File: config.mk
export PLATFORM = asap7
export DESIGN_NAME = mem_port_arbiter
export DESIGN_NICKNAME = d
export VERILOG_FILES = /design/src/rtl/mips_pkg.sv /design/src/rtl/access_timer.sv /design/src/rtl/mem_port_arbiter.sv
export SDC_FILE = /design/constraint.sdc
export NUM_CORES = 1
export LEC_CHECK = 0
export BUFFER_PORTS_ARGS = -buffer_cell BUFx4_ASAP7_75t_R
export CORE_MARGIN = 2
export CORE_UTILIZATION = 35
export CORNER = BC
export CTS_CLUSTER_SIZE = 25
export DETAILED_ROUTE_END_ITERATION = 8
export HOLD_SLACK_MARGIN = 5.0
export PLACE_DENSITY_LB_ADDON = 0.12
export SLEW_MARGIN = 20
export SYNTH_ARGS = -nofsm -noshare
export SYNTH_HDL_FRONTEND = slang
export SYNTH_SLANG_ARGS = --single-unit
File: constraint.sdc
# times in ps, capacitances in fF
create_clock -name clk -period 378 [get_ports clk]
set_input_delay 113.4 -clock clk [delete_from_list [all_inputs] [get_ports clk]]
set_output_delay 113.4 -clock clk [all_outputs]
set_load 3 [all_outputs]
File: src/rtl/mips_pkg.sv
// Shared types and constants for the instruction/data memory port arbiter.
package mips_pkg;

    typedef enum logic [1:0] {
        IDLE     = 2'd0,
        IF_BUSY  = 2'd1,
        MEM_BUSY = 2'd2
    } arb_state_t;

    localparam int unsigned STALL_CNT_W = 16;
    localparam int unsigned TIMER_W     = 4;

endpackage

File: src/rtl/access_timer.sv
// Access-length down-counter: load on grant, count down while busy, flag zero.
module access_timer
    import mips_pkg::*;
(
    input  logic               clk,
    input  logic               rst,
    input  logic               load,
    input  logic [TIMER_W-1:0] load_val,
    input  logic               count,
    output logic               zero
);

    logic [TIMER_W-1:0] cnt;

    always_ff @(posedge clk or posedge rst) begin
        if (rst) begin
            cnt <= '0;
        end else if (load) begin
            cnt <= load_val;
        end else if (count && (cnt != '0)) begin
            cnt <= cnt - 1'b1;
        end
    end

    assign zero = (cnt == '0);

endmodule

File: src/rtl/mem_port_arbiter.sv
// Single-port RAM arbiter between instruction fetch and data access; MEM wins.
// Optional STALL_CNT_EN adds a saturating pipe_stall cycle counter output.
module mem_port_arbiter
    import mips_pkg::*;
#(
    parameter int unsigned LATENCY = 2,
    parameter int unsigned ADDR_W  = 32,
    parameter int unsigned DATA_W  = 32
) (
    input  logic              clk,
    input  logic              rst,
    input  logic              if_req,
    input  logic [ADDR_W-1:0] if_addr,
    output logic [DATA_W-1:0] if_rdata,
    input  logic              mem_req,
    input  logic              mem_we,
    input  logic [ADDR_W-1:0] mem_addr,
    input  logic [DATA_W-1:0] mem_wdata,
    output logic [DATA_W-1:0] mem_rdata,
    output logic              ram_en,
    output logic              ram_we,
    output logic [ADDR_W-1:0] ram_addr,
    output logic [DATA_W-1:0] ram_wdata,
    input  logic [DATA_W-1:0] ram_rdata,
    output logic              advance,
    output logic              pipe_stall
`ifdef STALL_CNT_EN
    ,
    output logic [STALL_CNT_W-1:0] stall_cnt
`endif
);

    arb_state_t state, state_n;
    logic       if_done, mem_done;
    logic       timer_zero;
    logic       fin_if, fin_mem, arb;
    logic       if_pend, mem_pend;
    logic       grant_if, grant_mem, grant;

    access_timer u_timer (
        .clk      (clk),
        .rst      (rst),
        .load     (grant),
        .load_val (TIMER_W'(LATENCY - 1)),
        .count    (state != IDLE),
        .zero     (timer_zero)
    );

    // Arbitration also runs at the edge that ends an access, so a pending
    // request is chained straight into the next access without an idle gap.
    always_comb begin
        fin_if    = (state == IF_BUSY) && timer_zero;
        fin_mem   = (state == MEM_BUSY) && timer_zero;
        arb       = (state == IDLE) || fin_if || fin_mem;
        mem_pend  = mem_req && !(mem_done || fin_mem);
        if_pend   = if_req && !(if_done || fin_if);
        grant_if  = 1'b0;
        grant_mem = 1'b0;
        state_n   = state;
        if (arb) begin
            if (mem_pend) begin
                grant_mem = 1'b1;
                state_n   = MEM_BUSY;
            end else if (if_pend) begin
                grant_if = 1'b1;
                state_n  = IF_BUSY;
            end else begin
                state_n = IDLE;
            end
        end
        grant = grant_if || grant_mem;
    end

    always_ff @(posedge clk or posedge rst) begin
        if (rst) begin
            state <= IDLE;
        end else begin
            state <= state_n;
        end
    end

    always_ff @(posedge clk or posedge rst) begin
        if (rst) begin
            ram_en    <= 1'b0;
            ram_we    <= 1'b0;
            ram_addr  <= '0;
            ram_wdata <= '0;
        end else if (grant) begin
            ram_en    <= 1'b1;
            ram_we    <= grant_mem && mem_we;
            ram_addr  <= grant_mem ? mem_addr : if_addr;
            ram_wdata <= grant_mem ? mem_wdata : '0;
        end else if (fin_if || fin_mem) begin
            ram_en <= 1'b0;
            ram_we <= 1'b0;
        end
    end

    always_ff @(posedge clk or posedge rst) begin
        if (rst) begin
            if_rdata  <= '0;
            mem_rdata <= '0;
            if_done   <= 1'b0;
            mem_done  <= 1'b0;
        end else begin
            if (fin_if) begin
                if_rdata <= ram_rdata;
            end
            if (fin_mem && !ram_we) begin
                mem_rdata <= ram_rdata;
            end
            if_done  <= (if_done && !advance) || fin_if;
            mem_done <= (mem_done && !advance) || fin_mem;
        end
    end

    assign advance = !rst && (if_req || mem_req)
                   && (if_done || !if_req) && (mem_done || !mem_req);
    assign pipe_stall = !advance;

`ifdef STALL_CNT_EN
    always_ff @(posedge clk or posedge rst) begin
        if (rst) begin
            stall_cnt <= '0;
        end else if (pipe_stall && (stall_cnt != '1)) begin
            stall_cnt <= stall_cnt + 1'b1;
        end
    end
`endif

endmodule

# [Word-level counts from Yosys, hierarchy flattened]
# Index checks and enable logic that the tools add are counted.
[classes] reduce_logical=36 addsub=1 mux=14 n_eq_ne=2
[op_table] cell="two-way mux 32 bit" count=2
[op_table] cell="logical AND 1 bit" count=12
[op_table] cell="logical OR 1 bit" count=11
[op_table] cell="two-way mux 1 bit" count=9
[op_table] cell="two-way mux 4 bit" count=2
[op_table] cell="zero test 1 bit" count=7
[op_table] cell="nonzero test 2 bit" count=3
[op_table] cell="zero test 4 bit" count=1
[op_table] cell="nonzero test 4 bit" count=1
[op_table] cell="subtractor 4 x 1 -> 4 bit (second input constant)" count=1
[op_table] cell="equality test 2 x 1 -> 1 bit (second input constant)" count=1
[op_table] cell="equality test 2 bit (second input constant)" count=1
[op_table] cell="zero test 2 bit" count=1
[op_table] cell="two-way mux 2 bit" count=1
[totals] output_inout_bits=132 reg_bits=138 input_bits=133 wordCells=63

# [Longest topological paths before layout]
# Gate-level depths: netlist of run 1.
[depth] word_depth=10 ltp_mapped=7 depth_no_buf=4

# [Modules after synthesis]
# Synthesis of run 1 repeated with hierarchy kept, for this count alone.
[hier_totals] hier_cells=713 area_unflattened_um2=104.203
[modules_own_cells] mod="mem_port_arbiter" cells_each=686 seq_area_each_um2=50.797 area_each_um2=100.412 n_inst=1
[modules_own_cells] mod="access_timer" cells_each=27 seq_area_each_um2=1.516 area_each_um2=3.791 n_inst=1

# [Worst setup path before layout of run 1]
# No wires, ideal clock.
[synth_path] kind="input -> output" start="input mem_req" end="output advance" path_stages=3 setup_slack_ps=81.1 arrival_time_ps=183.5 t_required_ps=264.6 path_buffers=0 cell_sequence="AO22x1 -> OR3x1 -> INVx1"
[synth_via] elab_chain_len=4 word_cells_on_any_way=6 classes_between="reduce/logical (6)"
[synth_lines] element="start, declared" line_no="mem_port_arbiter.sv:15" rtl="input logic mem_req,"
[synth_lines] element="logical OR 1 bit" line_no="mem_port_arbiter.sv:117" rtl="assign advance = !rst && (if_req || mem_req)"
[synth_lines] element="logical AND 1 bit" line_no="mem_port_arbiter.sv:117"
[synth_lines] element="logical AND 1 bit" line_no="mem_port_arbiter.sv:118" rtl="&& (if_done || !if_req) && (mem_done || !mem_req);"
[synth_lines] element="logical AND 1 bit *" line_no="mem_port_arbiter.sv:118"
[synth_lines] element="end, declared" line_no="mem_port_arbiter.sv:25" rtl="output logic advance,"
# Mark *: on every way between the ends. The rest lies on a longest branch, timed or not.

# [Final worst setup path of run 1]
[layout_path] start="input if_req" end="output advance"
[layout_via] elab_chain_len=4 word_cells_on_any_way=6 classes_between="reduce/logical (6)"
[layout_lines] element="start, declared" line_no="mem_port_arbiter.sv:12" rtl="input logic if_req,"
[layout_lines] element="logical OR 1 bit or zero test 1 bit (tied branches)" line_no="mem_port_arbiter.sv:117, mem_port_arbiter.sv:118"
[layout_lines] element="logical AND 1 bit or logical OR 1 bit (tied branches)" line_no="mem_port_arbiter.sv:117, mem_port_arbiter.sv:118"
[layout_lines] element="logical AND 1 bit * (2 in series)" line_no="mem_port_arbiter.sv:118"
# Marks and branches as above.

==> results of run 1 <==
-- worst reg2reg max path: cells and delay by family (launching register included) --
family | cells | stage delay, ps
flip-flops | 1 | 54
AND/OR/NAND/NOR | 1 | 36
AO/OA/AOI/OAI | 2 | 69
buffers and inverters | 2 | 70
-- cells by family (layout without fill, tap and decap cells) --
group / Yosys count / in the layout / synth area share
buffers and inverters: 208 / 478 / 0.1191
and+or+nand+nor: 91 / 91 / 0.08842
DFF: 138 / 138 / 0.5645
AOI/OAI and AO/OA: 174 / 174 / 0.2275
other: 1 / 138 / 0.0004720
-- cell type report --
cell class,instances,area share
Sequential cell,138,0.3966
Multi-Input combinational cell,265,0.2221
Tap cell,118,0.02608
Clock inverter,12,0.009836
Tie cell,138,0.04576
Clock buffer,20,0.02840
Inverter,168,0.05592
Timing Repair Buffer,278,0.2153
-- sequential cells by signal, indices dropped and copies added, names as in the netlist --
name and flops:
if_done 1, if_rdata 32, mem_done 1, mem_rdata 32, ram_addr 32, ram_en 1, ram_wdata 32, ram_we 1
state 2, u_timer.cnt 4
-- layer usage --
metal | vias to the layer above | wire length (um)
M7 | - | 0
M6 | 0 | 0
M5 | 2 | 195
M4 | 165 | 426
M3 | 455 | 992
M2 | 3666 | 868
M1 | 2615 | -
-- final timing paths --
| path | from | end | cells past startpoint |
|---|---|---|---|
| max | if_req | advance | 5 |
| min | if_done | if_done | 1 |
| max reg2reg | u_timer.cnt[2] | ram_wdata[13] | 5 |
| min reg2reg | if_done | if_done | 1 |
| max in group asynchronous | rst | ram_wdata[17] | 3 |
| min in group asynchronous | rst | ram_addr[2] | 2 |
-- cell usage after synthesis, drive strengths merged --
| cell type | count |
|---|---|
| INV | 168 |
| DFFASRHQN | 138 |
| NAND2 | 72 |
| OA21 | 64 |
| BUF | 40 |
| AO21 | 38 |
| AO22 | 33 |
| OA222 | 32 |
| AND3 | 5 |
| NOR2 | 4 |
| AND2 | 2 |
| AND4 | 2 |
| AO32 | 2 |
| OA211 | 2 |
| OAI21 | 2 |
| OR4 | 2 |
| AND5 | 1 |
| AOI21 | 1 |
| NAND3 | 1 |
| OR2 | 1 |
| OR3 | 1 |
| TIEHI | 1 |
-- power by group through the flow --
| stage | clock [mW] | sequential, mW | combinational, mW |
|---|---|---|---|
| 2_1_floorplan | 0 | 1.01 | 1.23 |
| 3_3_place_gp | 0 | 1.01 | 1.76 |
| 3_5_place_dp | 0 | 1.02 | 1.76 |
| 4_1_cts | 0.547 | 1.00 | 1.76 |
| 5_1_grt | 0.565 | 1.01 | 1.82 |
| 6_report | 0.537 | 1.00 | 1.74 |
==> flow_summary.json, run 1 <==
{
  "cts-root-buf": "BUFx4",
  "tightest_slew_ps": 176.8,
  "r2r_slack_ps": 135,
  "cts_tree": "built",
  "clk_latency_ps": 62,
  "m4_usage": 0.06378,
  "globalRoutem2Util": 0.1433,
  "avgSynthCellArea_um2": 0.1514,
  "ctsResizeCount": 0,
  "skew_ps": 4.120,
  "dpl.hpwl_um": 1915,
  "ir_drop_mv": 8.214,
  "fin_area_um2": 131.9,
  "slowest_delay_ps": 23,
  "fillers": 1431,
  "clockBufferDepth": 2,
  "cts.sinks": 138,
  "path_class": "in2out",
  "max_slew_margin": 0.4475,
  "top_usage_layer": "M2",
  "setup-tns-final_ps": 0,
  "total_leakage_power_nw": 65.48,
  "finalSetupViolations": 0,
  "finalNetCount": 1139,
  "drtAntennaViolNets": 0,
  "cp.arrival_ps": 214,
  "path_cells": "BUFx4 -> AO22x1 -> OR3x1 -> INVx1 -> BUFx4",
  "cp_num_buf_inv": 3,
  "slew_violations": 0,
  "path_clk_slew_ps": 12,
  "synth_top_area_cell": "DFFASRHQNx1",
  "start_util": 0.3591,
  "synthCells": 612,
  "p_int_mw": 2.097,
  "swShare": 0.3602,
  "diodes": 0,
  "synth.cell_area_um2": 92.67,
  "p_comb_frac": 0.530,
  "pre_cts_ws_ps": 51.76,
  "multiInputGateArea_um2": 29.31,
  "ys_seq_elements": 138,
  "drive_gt1_frac": 0.4406,
  "cts_buffers": 17,
  "placement.io_buffers": 264,
  "drc": 0,
  "grt_pass1_vias": 6514,
  "cpMostUsedCell": "BUFx4",
  "synth_top_cell_area_share": 0.5645,
  "cap_violations": 0,
  "ys_warn_count": 1,
  "grt_pass1_wl_um": 3729,
  "rsz0062_at_grt": "no",
  "status": "complete, no violations",
  "wl_per_cell_um": 2.183,
  "crit_required_ps": 265,
  "seq_area_frac_synth": 0.5645,
  "die_h_um": 20.27,
  "register_area_um2": 52.31,
  "final_util": 0.5112,
  "dieArea_um2": 410.9,
  "htree_levels": 4,
  "layout_commonest_cell": "BUFx4",
  "min_period_over_period": 0.8662,
  "wl_um": 2482,
  "postCtsHoldBufs": 0,
  "cp_max_fo": 4,
  "power_density_nw_per_um2": 24850,
  "num_rows": 59,
  "num_io_pins": 265,
  "dpl-instance-area_um2": 126.9,
  "fin_ws_ps": 50.59,
  "final_cell_mix": "BUFx4, INVx1, DFFASRHQNx1, TIEHIx1, NAND2x1",
  "area_growth_pct": 42.35,
  "cpMaxStageDelayCell": "BUFx4",
  "place_inst": 1105,
  "power_frac_clock": 0.164,
  "grt_max_degree": 56,
  "power.switching_mw": 1.181,
  "worst_setup_path_end_kind": "primary output",
  "hold_path_class": "reg2reg",
  "ys_types": 29,
  "fmax_mhz": 3054,
  "start_kind": "primary input",
  "grt_usage": 0.07288,
  "report.final.hold_viol_count": 0,
  "min_period_ps": 327.4,
  "core_area_um2": 258.1,
  "seqPwrFrac": 0.306,
  "vias": 6903,
  "power_mw": 3.278,
  "drt_iter0_markers": 159,
  "drtPass1Iterations": 4,
  "place_congestion": 0.5476,
  "holdWs_ps": 44.22,
  "instances_no_fill": 1137,
  "dieWidth_um": 20.27,
  "overflow": 0,
  "m3_usage": 0.1229,
  "viasPerCell": 6.071,
  "crit_family": "buffers and inverters",
  "yosys-top-cells-area": "DFFASRHQNx1, INVx1, OA21x2",
  "postCtsSetupRepairBufs": 0
}
Power figures use the tool's default switching activity.
==> run 2, diff against run 1 <==
--- a/config.mk
+++ b/config.mk
@@ -6,6 +6,7 @@
 export NUM_CORES = 1
 export LEC_CHECK = 0
 export BUFFER_PORTS_ARGS = -buffer_cell BUFx4_ASAP7_75t_R
+export CORE_ASPECT_RATIO = 2
 export CORE_MARGIN = 2
 export CORE_UTILIZATION = 35
 export CORNER = BC
==> run 2 against run 1 <==
Effect of this change:
- non-clock buffer count shrank 4
- critical path depth stayed put
- worst hold slack improved by 0.96 ps
- routed wire length increased by 3.9%
- largest cell class unchanged
==> flow_summary.json, run 2 (synthesis gave the netlist of run 1 again) <==
{
  "status": "complete, no violations",
  "final_cell_mix": "BUFx4, INVx1, DFFASRHQNx1, TIEHIx1, NAND2x1",
  "place_inst": 1151,
  "grt_max_degree": 65,
  "grt_pass1_wl_um": 3865,
  "crit_required_ps": 265,
  "cp.arrival_ps": 214,
  "ir_drop_mv": 6.059,
  "worst_setup_path_end_kind": "primary output",
  "wl_um": 2578,
  "startpoint": "if_req",
  "postCtsHoldBufs": 0,
  "finalSetupViolations": 0,
  "r2r_slack_ps": 131,
  "wl_per_cell_um": 2.179,
  "fin_area_um2": 135.1,
  "tightest_slew_ps": 134.7,
  "holdWs_ps": 45.18,
  "num_io_pins": 265,
  "die_h_um": 27.01,
  "placement.io_buffers": 264,
  "slew_violations": 0,
  "fin_ws_ps": 50.31,
  "drc": 0,
  "drtAntennaViolNets": 0,
  "pre_cts_ws_ps": 51.03,
  "power_density_nw_per_um2": 25860,
  "drtPass1Iterations": 4,
  "setup-tns-final_ps": 0,
  "dpl-instance-area_um2": 128.0,
  "report.final.hold_viol_count": 0,
  "drt_iter0_markers": 168,
  "grt_pass1_vias": 6643,
  "clk_latency_ps": 59,
  "hold_path_class": "reg2reg",
  "total_leakage_power_nw": 67.65,
  "htree_levels": 4,
  "fmax_mhz": 3052,
  "path_class": "in2out",
  "core_area_um2": 259.6,
  "cts_tree": "built",
  "rsz0062_at_grt": "no",
  "final_util": 0.5202,
  "start_kind": "primary input",
  "cp_max_fo": 4,
  "cts.sinks": 138,
  "layout_commonest_cell": "BUFx4",
  "min_period_over_period": 0.8669,
  "ctsResizeCount": 0,
  "finalNetCount": 1135,
  "viasPerCell": 5.952,
  "max_slew_margin": 0.5792,
  "dieArea_um2": 418.8,
  "num_rows": 84,
  "area_growth_pct": 45.75,
  "place_congestion": 0.5539,
  "vias": 7041,
  "crit_end": "advance",
  "cts_buffers": 17,
  "skew_ps": 5.232,
  "start_util": 0.3569,
  "clockBufferDepth": 2,
  "diodes": 0,
  "power_mw": 3.493,
  "r2r-start": "u_timer.cnt[2]",
  "reg2reg_depth": 5,
  "dpl.hpwl_um": 1950,
  "grt_usage": 0.07494,
  "reg2reg_to": "ram_addr[25]",
  "instances_no_fill": 1183,
  "path_clk_slew_ps": 9,
  "drive_gt1_frac": 0.4384,
  "postCtsSetupRepairBufs": 0,
  "cts-root-buf": "BUFx8",
  "overflow": 0,
  "min_period_ps": 327.7,
  "dieWidth_um": 15.51,
  "cap_violations": 0
}
run 2: cell type report:
type	instances	area, um2
repair buffers	274	28.05
flip-flops and latches	138	52.31
tie cells	138	6.036
inverters	168	7.377
well taps	168	4.899
clock buffers	27	6.721
multi-input cells	265	29.31
fillers	1433	124.6
clock inverters	5	0.3645
run 2: worst min path at each step:
stage	startpoint	to	slack, ps	cells past startpoint
2_1_floorplan	if_done	if_done	41	1
3_3_place_gp	mem_done	mem_done	45	1
3_5_place_dp	mem_done	mem_done	44	1
4_1_cts	mem_done	mem_done	45	1
5_1_grt	mem_done	mem_done	47	1
6_report	mem_done	mem_done	45	1
run 2: where the power goes:
part | switching, mW | internal (mW) | leakage [nW]
sequential | 0.0885 | 0.917 | 16.1
clock | 0.247 | 0.502 | 6.82
combinational | 0.850 | 0.888 | 44.7
total | 1.19 | 2.31 | 67.6
run 2: layer usage:
| layer | GRT usage | vias to the layer above | wire length (um) |
|---|---|---|---|
| M2 | 0.1440 | 3798 | 894 |
| M3 | 0.1245 | 485 | 1045 |
| M1 | - | 2607 | - |
| M7 | 0 | - | 0 |
| M4 | 0.06759 | 139 | 445 |
| M5 | 0.04022 | 10 | 191 |
| M6 | 0 | 2 | 0 |
run 2: critical path, stage by stage:
cell	delay (ps)
BUFx4	18
AO22x1	22
OR3x1	23
INVx1	14
BUFx4	23
